## config.mk

```make
export PLATFORM = ihp-sg13g2
export DESIGN_NAME = bitstream_loader_flat
export DESIGN_NICKNAME = d
export VERILOG_FILES = /design/src/rtl/axi_stream_if.sv /design/src/rtl/bitstream_loader.sv /design/src/flat_wrapper.sv
export SDC_FILE = /design/constraint.sdc
export NUM_CORES = 1
export LEC_CHECK = 0
export BUFFER_PORTS_ARGS = -buffer_cell sg13g2_buf_2
export CELL_PAD_IN_SITES_DETAIL_PLACEMENT = 0
export CELL_PAD_IN_SITES_GLOBAL_PLACEMENT = 1
export CORE_UTILIZATION = 30
export DETAILED_ROUTE_END_ITERATION = 8
export PLACE_DENSITY_LB_ADDON = 0.2
export SYNTH_ARGS = -nofsm -noshare
export SYNTH_HDL_FRONTEND = slang
export SYNTH_SLANG_ARGS = --single-unit
```

## constraint.sdc

```tcl
create_clock -name clk -period 1.4 [get_ports clk]
set_input_delay 0 -clock clk [delete_from_list [all_inputs] [get_ports clk]]
set_output_delay 0 -clock clk [all_outputs]
set_load 0.01 [all_outputs]
```

## src/rtl/axi_stream_if.sv

```systemverilog
`default_nettype none
// ============================================================================
// Module   : axi_stream_if
// Brief    : Minimal AXI-stream bundle (tdata/tvalid/tready/tlast).
// Revision : 1.0
// ============================================================================
interface axi_stream_if #(
    parameter int DATA_WIDTH = 16
);
    logic [DATA_WIDTH-1:0] tdata;
    logic                  tvalid;
    logic                  tready;
    logic                  tlast;

    modport master (
        output tdata,
        output tvalid,
        output tlast,
        input  tready
    );

    modport slave (
        input  tdata,
        input  tvalid,
        input  tlast,
        output tready
    );
endinterface
`default_nettype wire

```

## src/rtl/bitstream_loader.sv

```systemverilog
`default_nettype none
// ============================================================================
// Module   : bitstream_loader
// Brief    : Packs pin-level config bytes into stream words framed per CLB.
// Revision : 1.0
// ============================================================================
module bitstream_loader #(
    parameter int BITSTREAM_DATA_WIDTH = 16,
    parameter int WORDS_PER_CLB        = 2,
    parameter int CLB_COUNT            = 4
) (
    input  logic         clk,
    input  logic         rst,
    input  logic         start,
    input  logic         in_valid,
    input  logic [7:0]   in_data,
    output logic         in_ready,
    output logic         cfg,
    axi_stream_if.master cfg_bitstream,
    output logic         busy,
    output logic         done
);
    localparam int c_BYTES_PER_WORD = BITSTREAM_DATA_WIDTH / 8;
    localparam int c_BIDX_W = (c_BYTES_PER_WORD > 1) ? $clog2(c_BYTES_PER_WORD) : 1;
    localparam int c_WIDX_W = (WORDS_PER_CLB > 1) ? $clog2(WORDS_PER_CLB) : 1;
    localparam int c_CIDX_W = (CLB_COUNT > 1) ? $clog2(CLB_COUNT) : 1;

    localparam logic [c_BIDX_W-1:0] c_LAST_BYTE = c_BIDX_W'(c_BYTES_PER_WORD - 1);
    localparam logic [c_WIDX_W-1:0] c_LAST_WORD = c_WIDX_W'(WORDS_PER_CLB - 1);
    localparam logic [c_CIDX_W-1:0] c_LAST_CLB  = c_CIDX_W'(CLB_COUNT - 1);

    typedef enum logic [2:0] {
        S_IDLE = 3'd0,
        S_REQ  = 3'd1,
        S_PACK = 3'd2,
        S_SEND = 3'd3,
        S_DONE = 3'd4
    } state_t;

    state_t                         r_state;
    state_t                         w_next;
    logic [c_BIDX_W-1:0]            r_byte_idx;
    logic [c_WIDX_W-1:0]            r_word_idx;
    logic [c_CIDX_W-1:0]            r_clb_idx;
    logic [BITSTREAM_DATA_WIDTH-1:0] r_shift;
    logic [BITSTREAM_DATA_WIDTH-1:0] r_tdata;
    logic                           r_tvalid;
    logic                           r_tlast;
    logic [BITSTREAM_DATA_WIDTH-1:0] w_word;
    logic                           w_byte_last;
    logic                           w_hs;

    assign w_byte_last = (r_byte_idx == c_LAST_BYTE);
    assign w_hs        = r_tvalid && cfg_bitstream.tready;

    assign cfg_bitstream.tdata  = r_tdata;
    assign cfg_bitstream.tvalid = r_tvalid;
    assign cfg_bitstream.tlast  = r_tlast;

    // Current byte merged into its little-endian slot of the word under assembly
    always_comb begin
        w_word = r_shift;
        w_word[8*int'(r_byte_idx) +: 8] = in_data;
    end

    always_ff @(posedge clk) begin
        if (rst) begin
            r_state <= S_IDLE;
        end else begin
            r_state <= w_next;
        end
    end

    always_comb begin
        w_next   = r_state;
        in_ready = 1'b0;
        cfg      = 1'b0;
        busy     = 1'b1;
        done     = 1'b0;
        case (r_state)
            S_IDLE: begin
                busy = 1'b0;
                if (start) begin
                    w_next = S_REQ;
                end
            end
            S_REQ: begin
                cfg    = 1'b1;
                w_next = S_PACK;
            end
            S_PACK: begin
                in_ready = 1'b1;
                if (in_valid && w_byte_last) begin
                    w_next = S_SEND;
                end
            end
            S_SEND: begin
                if (w_hs) begin
                    w_next = (r_tlast && (r_clb_idx == c_LAST_CLB)) ? S_DONE : S_PACK;
                end
            end
            S_DONE: begin
                done   = 1'b1;
                w_next = S_IDLE;
            end
            default: begin
                w_next = S_IDLE;
            end
        endcase
    end

    always_ff @(posedge clk) begin
        if (rst) begin
            r_byte_idx <= '0;
            r_word_idx <= '0;
            r_clb_idx  <= '0;
            r_shift    <= '0;
            r_tdata    <= '0;
            r_tvalid   <= 1'b0;
            r_tlast    <= 1'b0;
        end else begin
            case (r_state)
                S_IDLE: begin
                    r_byte_idx <= '0;
                    r_word_idx <= '0;
                    r_clb_idx  <= '0;
                    r_shift    <= '0;
                end
                S_PACK: begin
                    if (in_valid) begin
                        r_shift <= w_word;
                        if (w_byte_last) begin
                            r_tdata    <= w_word;
                            r_tvalid   <= 1'b1;
                            r_tlast    <= (r_word_idx == c_LAST_WORD);
                            r_byte_idx <= '0;
                        end else begin
                            r_byte_idx <= r_byte_idx + 1'b1;
                        end
                    end
                end
                S_SEND: begin
                    if (w_hs) begin
                        r_tvalid <= 1'b0;
                        r_tlast  <= 1'b0;
                        if (!r_tlast) begin
                            r_word_idx <= r_word_idx + 1'b1;
                        end else if (r_clb_idx != c_LAST_CLB) begin
                            r_word_idx <= '0;
                            r_clb_idx  <= r_clb_idx + 1'b1;
                        end
                    end
                end
                default: begin
                end
            endcase
        end
    end
endmodule
`default_nettype wire
```

## src/flat_wrapper.sv

```systemverilog
// flat-port wrapper written by rule: the top's interface ports become plain ports
module bitstream_loader_flat 
#(
    parameter int BITSTREAM_DATA_WIDTH = 16,
    parameter int WORDS_PER_CLB        = 2,
    parameter int CLB_COUNT            = 4
)
  (clk, rst, start, in_valid, in_data, in_ready, cfg, busy, done, cfg_bitstream_tdata, cfg_bitstream_tvalid, cfg_bitstream_tlast, cfg_bitstream_tready);
  axi_stream_if cfg_bitstream_i ();
  input  logic clk;
  input  logic rst;
  input  logic start;
  input  logic in_valid;
  input  logic [7:0] in_data;
  output logic in_ready;
  output logic cfg;
  output logic busy;
  output logic done;
  output wire logic [$bits(cfg_bitstream_i.tdata)-1:0] cfg_bitstream_tdata;
  output wire logic [$bits(cfg_bitstream_i.tvalid)-1:0] cfg_bitstream_tvalid;
  output wire logic [$bits(cfg_bitstream_i.tlast)-1:0] cfg_bitstream_tlast;
  input wire logic [$bits(cfg_bitstream_i.tready)-1:0] cfg_bitstream_tready;
  assign cfg_bitstream_tdata = cfg_bitstream_i.tdata;
  assign cfg_bitstream_tvalid = cfg_bitstream_i.tvalid;
  assign cfg_bitstream_tlast = cfg_bitstream_i.tlast;
  assign cfg_bitstream_i.tready = cfg_bitstream_tready;
  bitstream_loader #(.BITSTREAM_DATA_WIDTH(BITSTREAM_DATA_WIDTH), .WORDS_PER_CLB(WORDS_PER_CLB), .CLB_COUNT(CLB_COUNT)) u_core (.clk(clk), .rst(rst), .start(start), .in_valid(in_valid), .in_data(in_data), .in_ready(in_ready), .cfg(cfg), .cfg_bitstream(cfg_bitstream_i), .busy(busy), .done(done));
endmodule
```

==> results of run 1 <==
layout by cell type, fill, tap and decap left out:
master / count
sg13g2_or2_2: 1
sg13g2_nor2b_1: 2
sg13g2_or2_1: 2
sg13g2_or3_1: 1
sg13g2_nand3_1: 4
sg13g2_a21oi_2: 10
sg13g2_buf_4: 10
sg13g2_nand2_1: 24
sg13g2_o21ai_1: 4
sg13g2_nor4_2: 1
sg13g2_and2_1: 10
sg13g2_nor2_1: 6
sg13g2_nor3_2: 1
sg13g2_nand2b_1: 1
sg13g2_nand3b_1: 1
sg13g2_nor3_1: 3
sg13g2_nand4_1: 3
sg13g2_buf_1: 12
sg13g2_nand2_2: 9
sg13g2_dlygate4sd3_1: 9
sg13g2_buf_2: 35
sg13g2_inv_1: 12
sg13g2_a21oi_1: 15
sg13g2_nor4_1: 4
sg13g2_tiehi: 33
sg13g2_a22oi_1: 1
sg13g2_a21o_1: 9
sg13g2_dfrbpq_1: 33
state kept, by name, indices dropped and copies added, names as in the netlist:
signal                       flops
u_core.r_shift                   8
u_core.r_state                   3
u_core.cfg_bitstream.tlast       1
u_core.r_byte_idx                1
u_core.r_clb_idx                 2
u_core.cfg_bitstream.tdata      16
u_core.cfg_bitstream.tvalid      1
u_core.r_word_idx                1
power by group:
part	total [W]	switching, W	internal, W
logic	0.0000999	0.0000551	0.0000447
registers	0.00129	0.00000592	0.00129
clock network	0.000493	0.000242	0.000250
routing by layer:
metal / track usage [%] / vias to the layer above / wire length (um)
Metal5: 0 / - / 0
Metal4: 0 / 0 / 80
Metal3: 7.04 / 20 / 2330
Metal2: 11.6 / 561 / 3010
Metal1: - / 723 / -
through the flow:
step	setup slack, ns	power [W]	util [%]	cells	area (um2)
finish	0.232	0.00188	40.5	256	3730
global route	0.0991	0.00196	40.5	256	3730
CTS	0.211	0.00190	40.5	256	3730
detailed placement	0.229	0.00139	37.0	231	3410
global placement	0.262	0.00139	37.0	231	3410
floorplan	0.398	0.00136	-	193	3100
area by class of cell:
class / instances / area, um2
clock buffers: 9 / 131
clock inverters: 7 / 38.1
fillers: 596 / 5480
inverters: 5 / 27.2
multi-input cells: 112 / 1110
flip-flops and latches: 33 / 1620
tie cells: 33 / 240
repair buffers: 57 / 566
cells by family after synthesis:
group	share of synthesized area (%)
other cells	0.253
simple gates	23.2
flops	56.3
buf+inv	4.86
compound gates	15.4
worst max-delay path by stage:
stage                                               end  slack, ns  cells after the start               from
final                     u_core.cfg_bitstream.tdata[2]       0.23                      5  u_core.r_state[1]
after CTS                 u_core.cfg_bitstream.tdata[2]       0.21                      5  u_core.r_state[1]
after global routing      u_core.cfg_bitstream.tdata[2]        0.1                      5  u_core.r_state[1]
after global placement    u_core.cfg_bitstream.tdata[2]       0.26                      5  u_core.r_state[1]
after floorplan           u_core.cfg_bitstream.tdata[6]       0.40                      6  u_core.r_state[0]
after detailed placement  u_core.cfg_bitstream.tdata[2]       0.23                      5  u_core.r_state[1]
tightest hold or removal path, cell delays in order:
cell	delay, ns
sg13g2_buf_2	0.07
sg13g2_nand4_1	0.08
sg13g2_nor4_1	0.06
repair_timing:
item | CTS | global route
endpoints found under the hold margin | 12 | 0
setup buffers | 0 | 0
hold buffers | 9 | 0
==> results_tabular.tex, run 1 <==
\begin{tabular}{lr}
\hline
Metric & Value \\
\hline
\multicolumn{2}{l}{\textbf{Status}} \\
\quad Run status & completed \\
\multicolumn{2}{l}{\textbf{Yosys}} \\
\quad Instance count of the mapped netlist & $\sim$160 \\
\quad \#FFs+latches synth & 33 \\
\quad Ranking of synthesized cells by area & sg13g2\_dfrbpq\_1 (56\%), sg13g2\_nand2\_1 (6.1\%), sg13g2\_a21oi\_2 (5.1\%) \\
\quad Synth Cell Area & 0.00287 mm2 \\
\quad Syn Area/Cell & 17.8 um2 \\
\quad Share of Yosys cell area claimed by the top area cell type & 56.3\% \\
\quad Distinct cells, synth & 27 \\
\quad Number of warnings issued by yosys & 1 \\
\quad Dominant synthesized flop cell & sg13g2\_dfrbpq\_1 \\
\quad Post-synthesis sequential area ratio & around 56\% \\
\quad Top cells by count, synth & sg13g2\_dfrbpq\_1 (33), sg13g2\_nand2\_1 (24), sg13g2\_a21oi\_1 (15) \\
\quad Most frequent cell after synthesis & sg13g2\_dfrbpq\_1 \\
\quad Leading area contributor after synthesis & sg13g2\_dfrbpq\_1 \\
\multicolumn{2}{l}{\textbf{Route}} \\
\quad Total via count after detailed routing & 1304 \\
\quad Remaining number of nets flagged by the antenna check after routing & 0 \\
\quad Drt first-iter violations & 70 \\
\quad Final routed DRC violation total & 0 \\
\quad Vias/cell & 5.09 \\
\quad Routed wirelength normalized by instance count & between 20 and 25 um \\
\quad First-pass DRT Iterations & 4 \\
\quad Wire length after detailed routing & 5.42 mm \\
\multicolumn{2}{l}{\textbf{Timing}} \\
\quad Pins over their fanout limit & 0 \\
\quad Post-Route Hold Slack & between 0.02 and 0.03 ns \\
\quad Clock Skews & 0.00351 ns \\
\quad Slew Limit Headroom & between 80\% and 90\% \\
\quad Period minus WS final & 1.17 ns \\
\quad Slew at the pin with the worst max-slew slack & 0.280 ns \\
\quad Total of endpoints with negative setup slack in the final report & 0 \\
\quad Max Transition Viols Final & 0 \\
\quad Sum Neg Setup Slack & 0 ns \\
\quad RSZ-0062 raised after global routing & false \\
\quad Top achievable clock speed & about 860 MHz \\
\quad Fraction of the cycle the final worst path needs & 83.4\% \\
\quad Final count of hold timing violations & 0 \\
\multicolumn{2}{l}{\textbf{Global route}} \\
\quad Via count of the first global-routing pass & 1416 \\
\quad First-pass GRT wire length & 8.72 mm \\
\quad Total overflow reported by the global router & 0 \\
\quad Overall track demand over capacity in global routing & about 4.5\% \\
\quad Antenna violations before repair & 0 \\
\quad Pin count of the biggest net entering global routing & 9 \\
\multicolumn{2}{l}{\textbf{Worst setup path}} \\
\quad Startpoint types & register \\
\quad Buffers plus inverters on the worst setup path & 1 \\
\quad Endpoint of the worst-slack reg-to-reg timing path & u\_core.cfg\_bitstream.tdata[2] \\
\quad Crit-path leading delay family & simple AND/OR/NAND/NOR gates \\
\quad Kind of end point of the critical path & register \\
\quad Length in cells of the worst reg-to-reg path & 5 \\
\quad Setup slack on the worst flop-to-flop path & 0.23 ns \\
\quad Data required, critical path & 1.49 ns \\
\quad CP Data Arrival Time & 1.26 ns \\
\quad Series of cell instances along the critical path & nand3b\_1 > nor3\_2 > buf\_1 > nand2\_1 > a21oi\_1 \\
\quad FF-to-FF Start & u\_core.r\_state[1] \\
\quad Worst setup path category & register to register \\
\quad Biggest fanout along the worst timing path & 8 \\
\quad Critical-path top delay cell & sg13g2\_dfrbpq\_1 \\
\quad Peak per-stage delay on the critical path & 0.25 ns \\
\multicolumn{2}{l}{\textbf{Floorplan}} \\
\quad Site row count & 25 \\
\quad Number of top-level pins & 35 \\
\quad Die Outline Area & 0.0176 mm2 \\
\quad Die Span X & 133 um \\
\quad Total number of tap cells & 0 \\
\quad Initial Utilization & 31.2\% \\
\quad Placeable core area & 0.00921 mm2 \\
\quad Die boundary height & 133 um \\
\multicolumn{2}{l}{\textbf{Job}} \\
\quad MaxCap Viol Count & 0 \\
\multicolumn{2}{l}{\textbf{Placement}} \\
\quad Post-DP HPWL & 4.27 mm \\
\quad IO buf count & 34 \\
\quad RePlAce Congestion & 0.479 \\
\multicolumn{2}{l}{\textbf{Clock network}} \\
\quad CTS sink count & 33 \\
\quad Clock tree from TritonCTS & done \\
\quad Post-cts repair resize count & 0 \\
\quad Buffer depth of the longest clock path & 2 \\
\quad H-tree depth reported by CTS & 3 \\
\quad Number of buffers added by the clock tree synthesis step & 9 \\
\quad Clock latency of the later-clocked register in the worst-skew pair & 0.23 ns \\
\quad Clk pin slew, worst setup/hold paths & 0.04 ns \\
\quad CTS Root Cell & sg13g2\_buf\_4 \\
\multicolumn{2}{l}{\textbf{Hold path}} \\
\quad Classification of the worst-slack hold path & primary input to register \\
\quad Number of cells on the worst hold path & 3 \\
\quad Hold Crit Endpoint & u\_core.r\_state[2] \\
\quad Start point of the worst min-delay path & cfg\_bitstream\_tready \\
\multicolumn{2}{l}{\textbf{Power}} \\
\quad Areal power density over the cells & 506 mW/mm2 \\
\quad Leakage component of the power & 353 nW \\
\quad Maximum ir drop on the vdd rail & 3.54 mV \\
\multicolumn{2}{l}{\textbf{Layout}} \\
\quad Growth of design area from synthesis to finish & 29.8\% \\
\quad \# diodes & 0 \\
\quad Fraction of layout instances using a drive strength above 1 & a little over a quarter \\
\quad Net count reported at finish & 264 \\
\hline
\end{tabular}
Power figures use the tool's default switching activity.
==> run 2: changes to the inputs <==
- clock period: 1.4 -> 1.05 ns (I/O delays scaled with it)
==> results_tabular.tex, run 2 (same netlist as run 1, synthesis figures left out) <==
\begin{tabular}{lr}
\hline
Metric & Value \\
\hline
\multicolumn{2}{l}{\textbf{Floorplan}} \\
\quad Die boundary height & 133 um \\
\quad Die Span X & roughly 130 um \\
\quad Site row count & 25 \\
\quad Number of top-level pins & 35 \\
\quad Placeable core area & 0.00921 mm2 \\
\quad Initial Utilization & about 31\% \\
\quad Total number of tap cells & 0 \\
\quad Die Outline Area & about 0.018 mm2 \\
\multicolumn{2}{l}{\textbf{Route}} \\
\quad Total via count after detailed routing & around 1300 \\
\quad First-pass DRT Iterations & 4 \\
\quad Vias/cell & 4.88 \\
\quad Drt first-iter violations & 60 \\
\quad Wire length after detailed routing & 5.43 mm \\
\quad Final routed DRC violation total & 0 \\
\quad Routed wirelength normalized by instance count & between 20 and 25 um \\
\quad Remaining number of nets flagged by the antenna check after routing & 0 \\
\multicolumn{2}{l}{\textbf{Power}} \\
\quad Fraction of power spent switching nets & 15.9\% \\
\quad Areal power density over the cells & $\sim$640 mW/mm2 \\
\quad Proportion of power drawn by the clock network & between 20\% and 30\% \\
\quad Internal portion of total power & 0.00212 W \\
\quad Switching pwr & 0.000401 W \\
\quad Reg power frac & 68.5\% \\
\quad Maximum ir drop on the vdd rail & 8.98 mV \\
\quad Leakage component of the power & 345 nW \\
\quad Comb pwr share & around 5.7\% \\
\multicolumn{2}{l}{\textbf{Status}} \\
\quad Run status & completed \\
\multicolumn{2}{l}{\textbf{Worst setup path}} \\
\quad Kind of end point of the critical path & register \\
\quad Critical-path top delay cell & sg13g2\_dfrbpq\_2 \\
\quad Capturing instance or port of the critical path & u\_core.r\_word\_idx \\
\quad Series of cell instances along the critical path & buf\_1 > nand4\_1 > or2\_1 > or3\_1 > a21oi\_1 \\
\quad Crit. Startpoint & u\_core.r\_state[1] \\
\quad Data required, critical path & between 1 and 1.5 ns \\
\quad Worst setup path category & register to register \\
\quad Biggest fanout along the worst timing path & 6 \\
\quad Endpoint of the worst-slack reg-to-reg timing path & u\_core.r\_word\_idx \\
\quad Setup slack on the worst flop-to-flop path & between 0.07 and 0.08 ns \\
\quad Peak per-stage delay on the critical path & 0.21 ns \\
\quad FF-to-FF Start & u\_core.r\_state[1] \\
\quad CP Data Arrival Time & 1.07 ns \\
\quad Length in cells of the worst reg-to-reg path & 5 \\
\quad Startpoint types & register \\
\multicolumn{2}{l}{\textbf{Clock network}} \\
\quad Number of buffers added by the clock tree synthesis step & 9 \\
\quad Clk pin slew, worst setup/hold paths & 0.04 ns \\
\quad H-tree depth reported by CTS & 3 \\
\quad CTS Root Cell & sg13g2\_buf\_4 \\
\quad Clock latency of the later-clocked register in the worst-skew pair & 0.22 ns \\
\quad Buffer depth of the longest clock path & 2 \\
\quad Clock tree from TritonCTS & done \\
\quad CTS sink count & 33 \\
\multicolumn{2}{l}{\textbf{Timing}} \\
\quad Period minus WS final & between 0.9 and 1 ns \\
\quad Pins over their fanout limit & 0 \\
\quad Final count of hold timing violations & 0 \\
\quad Sum Neg Setup Slack & 0 ns \\
\quad Slew Limit Headroom & 90.7\% \\
\quad Fraction of the cycle the final worst path needs & 92.6\% \\
\quad Top achievable clock speed & 1030 MHz \\
\quad Max Transition Viols Final & 0 \\
\quad Post-layout worst setup margin & 0.0777 ns \\
\quad Slew at the pin with the worst max-slew slack & 0.232 ns \\
\quad Clock Skews & approximately 0.0037 ns \\
\quad Total of endpoints with negative setup slack in the final report & 0 \\
\multicolumn{2}{l}{\textbf{Layout}} \\
\quad Final Core Density & 42.7\% \\
\quad Most common cell after layout, fill and taps aside & sg13g2\_buf\_2 \\
\quad Fraction of layout instances using a drive strength above 1 & a little under 30\% \\
\quad \# diodes & 0 \\
\quad Growth of design area from synthesis to finish & 37.0\% \\
\quad Most frequent cells in the layout & sg13g2\_buf\_2 (37), sg13g2\_tiehi (33), sg13g2\_dfrbpq\_1 (31) \\
\quad Area taken by flip-flops and latches & approximately 0.0016 mm2 \\
\quad Max reg flops & 16 \\
\quad Net count reported at finish & 276 \\
\quad Multi-input gate area in the final layout & 0.00113 mm2 \\
\quad Fillers & 591 \\
\multicolumn{2}{l}{\textbf{Global route}} \\
\quad Via count of the first global-routing pass & 1404 \\
\quad Total overflow reported by the global router & 0 \\
\quad Antenna violations before repair & 0 \\
\quad First-pass GRT wire length & between 8 and 9 mm \\
\quad Pin count of the biggest net entering global routing & 9 \\
\quad Overall track demand over capacity in global routing & 4.55\% \\
\multicolumn{2}{l}{\textbf{Hold path}} \\
\quad Classification of the worst-slack hold path & primary input to register \\
\multicolumn{2}{l}{\textbf{Placement}} \\
\quad IO buf count & 34 \\
\quad Post-DP HPWL & 4.20 mm \\
\quad RePlAce Congestion & about 0.47 \\
\quad Pre-CTS worst setup slack & roughly 0.023 ns \\
\multicolumn{2}{l}{\textbf{Job}} \\
\quad MaxCap Viol Count & 0 \\
\hline
\end{tabular}
[run 2: what timing repair did]
action | 4_1_cts | 5_1_grt
hold buffers | 9 | 0
endpoints found under the hold margin | 12 | 0
endpoints found under the setup margin | 0 | 23
gates resized for setup | 0 | 12
setup buffers | 0 | 7
[run 2: power by group through the flow]
stage                      logic, W  registers [W]  clock network, W
after floorplan           0.0000751        0.00174                 0
after global placement     0.000119        0.00174                 0
after detailed placement   0.000118        0.00174                 0
after CTS                  0.000139        0.00172          0.000679
after global routing       0.000163        0.00172          0.000734
final                      0.000144        0.00172          0.000650
[run 2: per-stage QoR]
step	hold WS, ns	area [um2]	total power [W]	cells
CTS	0.0104	3810	0.00254	261
finish	0.0222	3940	0.00252	268
global placement	0.183	3490	0.00186	236
detailed placement	0.178	3490	0.00186	236
floorplan	0.0992	3100	0.00181	193
global route	0.0186	3940	0.00262	268
[run 2: per-layer routing]
layer,global-route usage (%),wire [um],vias up
Metal5,0,0,-
Metal4,0,64,0
Metal3,7.18,2300,16
Metal2,11.5,3060,544
Metal1,-,-,748
[run 2: worst min-delay path by stage]
stage	start	end	slack, ns	cells after the start
after global placement	in_data[3]	u_core.cfg_bitstream.tdata[11]	0.18	3
final	cfg_bitstream_tready	u_core.r_state[2]	0.02	3
after floorplan	in_data[2]	u_core.cfg_bitstream.tdata[10]	0.1	2
after global routing	cfg_bitstream_tready	u_core.r_state[2]	0.02	3
after detailed placement	in_data[5]	u_core.cfg_bitstream.tdata[13]	0.18	3
after CTS	cfg_bitstream_tready	u_core.r_state[2]	0.01	3
[run 2: worst max-delay path, delay by kind of cell (launching register included)]
kind	cells	cell delay, ns
compound gates	1	0.06
flops	1	0.21
simple gates	3	0.50
buf+inv	1	0.07
[run 2: cell type report]
type,instances,area share [%]
Multi-Input combinational cell,112,28.7
Tie cell,33,6.09
Timing Repair Buffer,69,19.0
Clock buffer,9,3.32
Inverter,5,0.692
Sequential cell,33,41.2
Clock inverter,7,0.968
==> run 3: changes to the inputs <==
- GPL_TIMING_DRIVEN: default -> 0
==> results_tabular.tex, run 3 (same netlist as run 1, synthesis figures left out) <==
\begin{tabular}{lr}
\hline
Metric & Value \\
\hline
\multicolumn{2}{l}{\textbf{Status}} \\
\quad Run status & completed \\
\multicolumn{2}{l}{\textbf{Worst setup path}} \\
\quad Kind of end point of the critical path & register \\
\quad Worst setup path category & register to register \\
\quad FF-to-FF Start & u\_core.r\_state[1] \\
\quad Series of cell instances along the critical path & buf\_8 > buf\_16 > nand4\_1 > buf\_1 > or2\_1 > or3\_1 > a21oi\_2 \\
\quad Critical-path top delay cell & sg13g2\_dfrbpq\_2 \\
\quad Data required, critical path & 1.15 ns \\
\quad Setup slack on the worst flop-to-flop path & 0.03 ns \\
\quad Capturing instance or port of the critical path & u\_core.r\_word\_idx \\
\quad Crit. Startpoint & u\_core.r\_state[1] \\
\quad Length in cells of the worst reg-to-reg path & 7 \\
\quad Endpoint of the worst-slack reg-to-reg timing path & u\_core.r\_word\_idx \\
\quad Buffers plus inverters on the worst setup path & 3 \\
\quad Worst path depth & 7 \\
\quad Startpoint types & register \\
\quad Crit-path leading delay family & simple AND/OR/NAND/NOR gates \\
\quad CP Data Arrival Time & 1.12 ns \\
\quad Peak per-stage delay on the critical path & 0.21 ns \\
\quad Biggest fanout along the worst timing path & 7 \\
\multicolumn{2}{l}{\textbf{Placement}} \\
\quad RePlAce Congestion & 0.472 \\
\quad Cell Area, Placed & 0.00347 mm2 \\
\quad Pre-CTS worst setup slack & -0.525 ns \\
\quad Post-DP HPWL & 4.30 mm \\
\quad Number of cells in the design after placement & 235 \\
\quad IO buf count & 33 \\
\multicolumn{2}{l}{\textbf{Layout}} \\
\quad Most common cell after layout, fill and taps aside & sg13g2\_buf\_2 \\
\quad Growth of design area from synthesis to finish & 43.3\% \\
\quad Max reg flops & 16 \\
\quad \# diodes & 0 \\
\quad Final standard cell count with taps included and fillers excluded & about 280 \\
\quad Most frequent cells in the layout & sg13g2\_buf\_2 (37), sg13g2\_tiehi (33), sg13g2\_dfrbpq\_1 (30) \\
\quad Fraction of layout instances using a drive strength above 1 & 31.4\% \\
\quad Finished Cell Area & 0.00412 mm2 \\
\quad Final Core Density & 44.7\% \\
\quad Net count reported at finish & $\sim$290 \\
\multicolumn{2}{l}{\textbf{Timing}} \\
\quad Slew at the pin with the worst max-slew slack & 0.256 ns \\
\quad Max Transition Viols Final & 0 \\
\quad Final count of hold timing violations & 0 \\
\quad Total of endpoints with negative setup slack in the final report & 0 \\
\quad Top achievable clock speed & 976 MHz \\
\quad Fraction of the cycle the final worst path needs & 97.6\% \\
\quad Post-layout worst setup margin & 0.0252 ns \\
\quad Slew Limit Headroom & about 90\% \\
\quad Period minus WS final & about 1.0 ns \\
\quad Clock Skews & 0.00403 ns \\
\quad Sum Neg Setup Slack & 0 ns \\
\quad RSZ-0062 raised after global routing & true \\
\quad Pins over their fanout limit & 0 \\
\multicolumn{2}{l}{\textbf{Power}} \\
\quad Fraction of power spent switching nets & 16.2\% \\
\quad Proportion of power drawn by the clock network & 25.6\% \\
\quad Maximum ir drop on the vdd rail & 4.31 mV \\
\quad Switching pwr & 0.000416 W \\
\quad Comb pwr share & 7.1\% \\
\quad Reg power frac & approximately two thirds \\
\quad Leakage component of the power & 335 nW \\
\quad Internal portion of total power & 0.00214 W \\
\quad Areal power density over the cells & roughly 620 mW/mm2 \\
\multicolumn{2}{l}{\textbf{Clock network}} \\
\quad CTS sink count & 33 \\
\quad CTS Root Cell & sg13g2\_buf\_4 \\
\quad Clock latency of the later-clocked register in the worst-skew pair & 0.22 ns \\
\quad Clk pin slew, worst setup/hold paths & around 0.040 ns \\
\quad Buffer depth of the longest clock path & 2 \\
\quad Number of buffers added by the clock tree synthesis step & 9 \\
\quad H-tree depth reported by CTS & 3 \\
\quad Clock tree from TritonCTS & done \\
\multicolumn{2}{l}{\textbf{Global route}} \\
\quad First-pass GRT wire length & between 9 and 10 mm \\
\quad Overall track demand over capacity in global routing & roughly 5.0\% \\
\quad Via count of the first global-routing pass & between 1000 and 1500 \\
\quad Pin count of the biggest net entering global routing & 9 \\
\quad Antenna violations before repair & 0 \\
\quad Total overflow reported by the global router & 0 \\
\multicolumn{2}{l}{\textbf{Route}} \\
\quad Final routed DRC violation total & 0 \\
\quad First-pass DRT Iterations & 4 \\
\quad Drt first-iter violations & 61 \\
\quad Remaining number of nets flagged by the antenna check after routing & 0 \\
\quad Wire length after detailed routing & between 5 and 6 mm \\
\quad Routed wirelength normalized by instance count & around 21 um \\
\quad Vias/cell & 4.89 \\
\quad Total via count after detailed routing & 1355 \\
\multicolumn{2}{l}{\textbf{Floorplan}} \\
\quad Site row count & 25 \\
\quad Initial Utilization & 31.2\% \\
\quad Number of top-level pins & 35 \\
\quad Die Span X & 133 um \\
\quad Total number of tap cells & 0 \\
\quad Placeable core area & 0.00921 mm2 \\
\quad Die boundary height & roughly 130 um \\
\quad Die Outline Area & 0.0176 mm2 \\
\multicolumn{2}{l}{\textbf{Hold path}} \\
\quad Classification of the worst-slack hold path & primary input to register \\
\multicolumn{2}{l}{\textbf{Job}} \\
\quad MaxCap Viol Count & 0 \\
\hline
\end{tabular}
## run 3: changes by cell type in the layout (fill, tap and decap cells not counted), moves of 2 or more
cell,previous run,this run
sg13g2_buf_1,19,21
sg13g2_nand2_2,12,9
sg13g2_buf_4,10,12
sg13g2_nand2_1,21,24
sg13g2_buf_8,1,4
sg13g2_nor2_1,6,4
sg13g2_nor2_2,0,2
## run 3: worst reg2reg max path, stage delays in order (launching register included)
cell	delay, ns
sg13g2_dfrbpq_2	0.21
sg13g2_buf_8	0.08
sg13g2_buf_16	0.07
sg13g2_nand4_1	0.12
sg13g2_buf_1	0.10
sg13g2_or2_1	0.13
sg13g2_or3_1	0.14
sg13g2_a21oi_2	0.06
## run 3: worst min path at each step
stage,end,start,cells after the start,slack [ns]
2_1_floorplan,u_core.cfg_bitstream.tdata[10],in_data[2],2,0.1
6_report,u_core.r_state[0],start,5,0.06
3_3_place_gp,u_core.cfg_bitstream.tdata[12],in_data[4],3,0.18
3_5_place_dp,u_core.cfg_bitstream.tdata[12],in_data[4],3,0.18
5_1_grt,u_core.r_byte_idx,in_valid,4,0.07
4_1_cts,u_core.r_state[0],start,5,0.03
## run 3: repair_timing
action                                  CTS  global route
gates resized for setup                  22            12
hold endpoints to repair                 11             0
endpoints found under the setup margin   28            31
setup buffers                            12             7
hold buffers                             10             0
pin swaps                                10             6
## run 3: power groups by stage
stage               clock network [W]  registers (W)  logic [W]
finish                       0.000655        0.00172   0.000181
global route                 0.000751        0.00172   0.000201
CTS                          0.000689        0.00172   0.000161
detailed placement                  0        0.00174   0.000125
global placement                    0        0.00174   0.000121
floorplan                           0        0.00174  0.0000751
## run 3: area by class of cell
cell class              count  area [um2]
plain buffers               8         122
clock buffers               9         131
clock inverters             7        38.1
fillers                   603        5090
inverters                   5        29.0
multi-input cells         112        1130
flip-flops and latches     33        1620
tie cells                  33         240
repair buffers             70         804
## run 3: through the flow
stage / total power (W) / hold slack, ns
floorplan: 0.00181 / 0.0992
global placement: 0.00186 / 0.175
detailed placement: 0.00187 / 0.177
CTS: 0.00257 / 0.0350
global route: 0.00267 / 0.0689
finish: 0.00256 / 0.0600
## run 3: routing by layer
layer,wire length (um),share of wire [%],global-route usage (%)
Metal3,2550,43,7.44
Metal2,3350,56,13.1
Metal4,49,0.82,0
Metal5,0,0,0
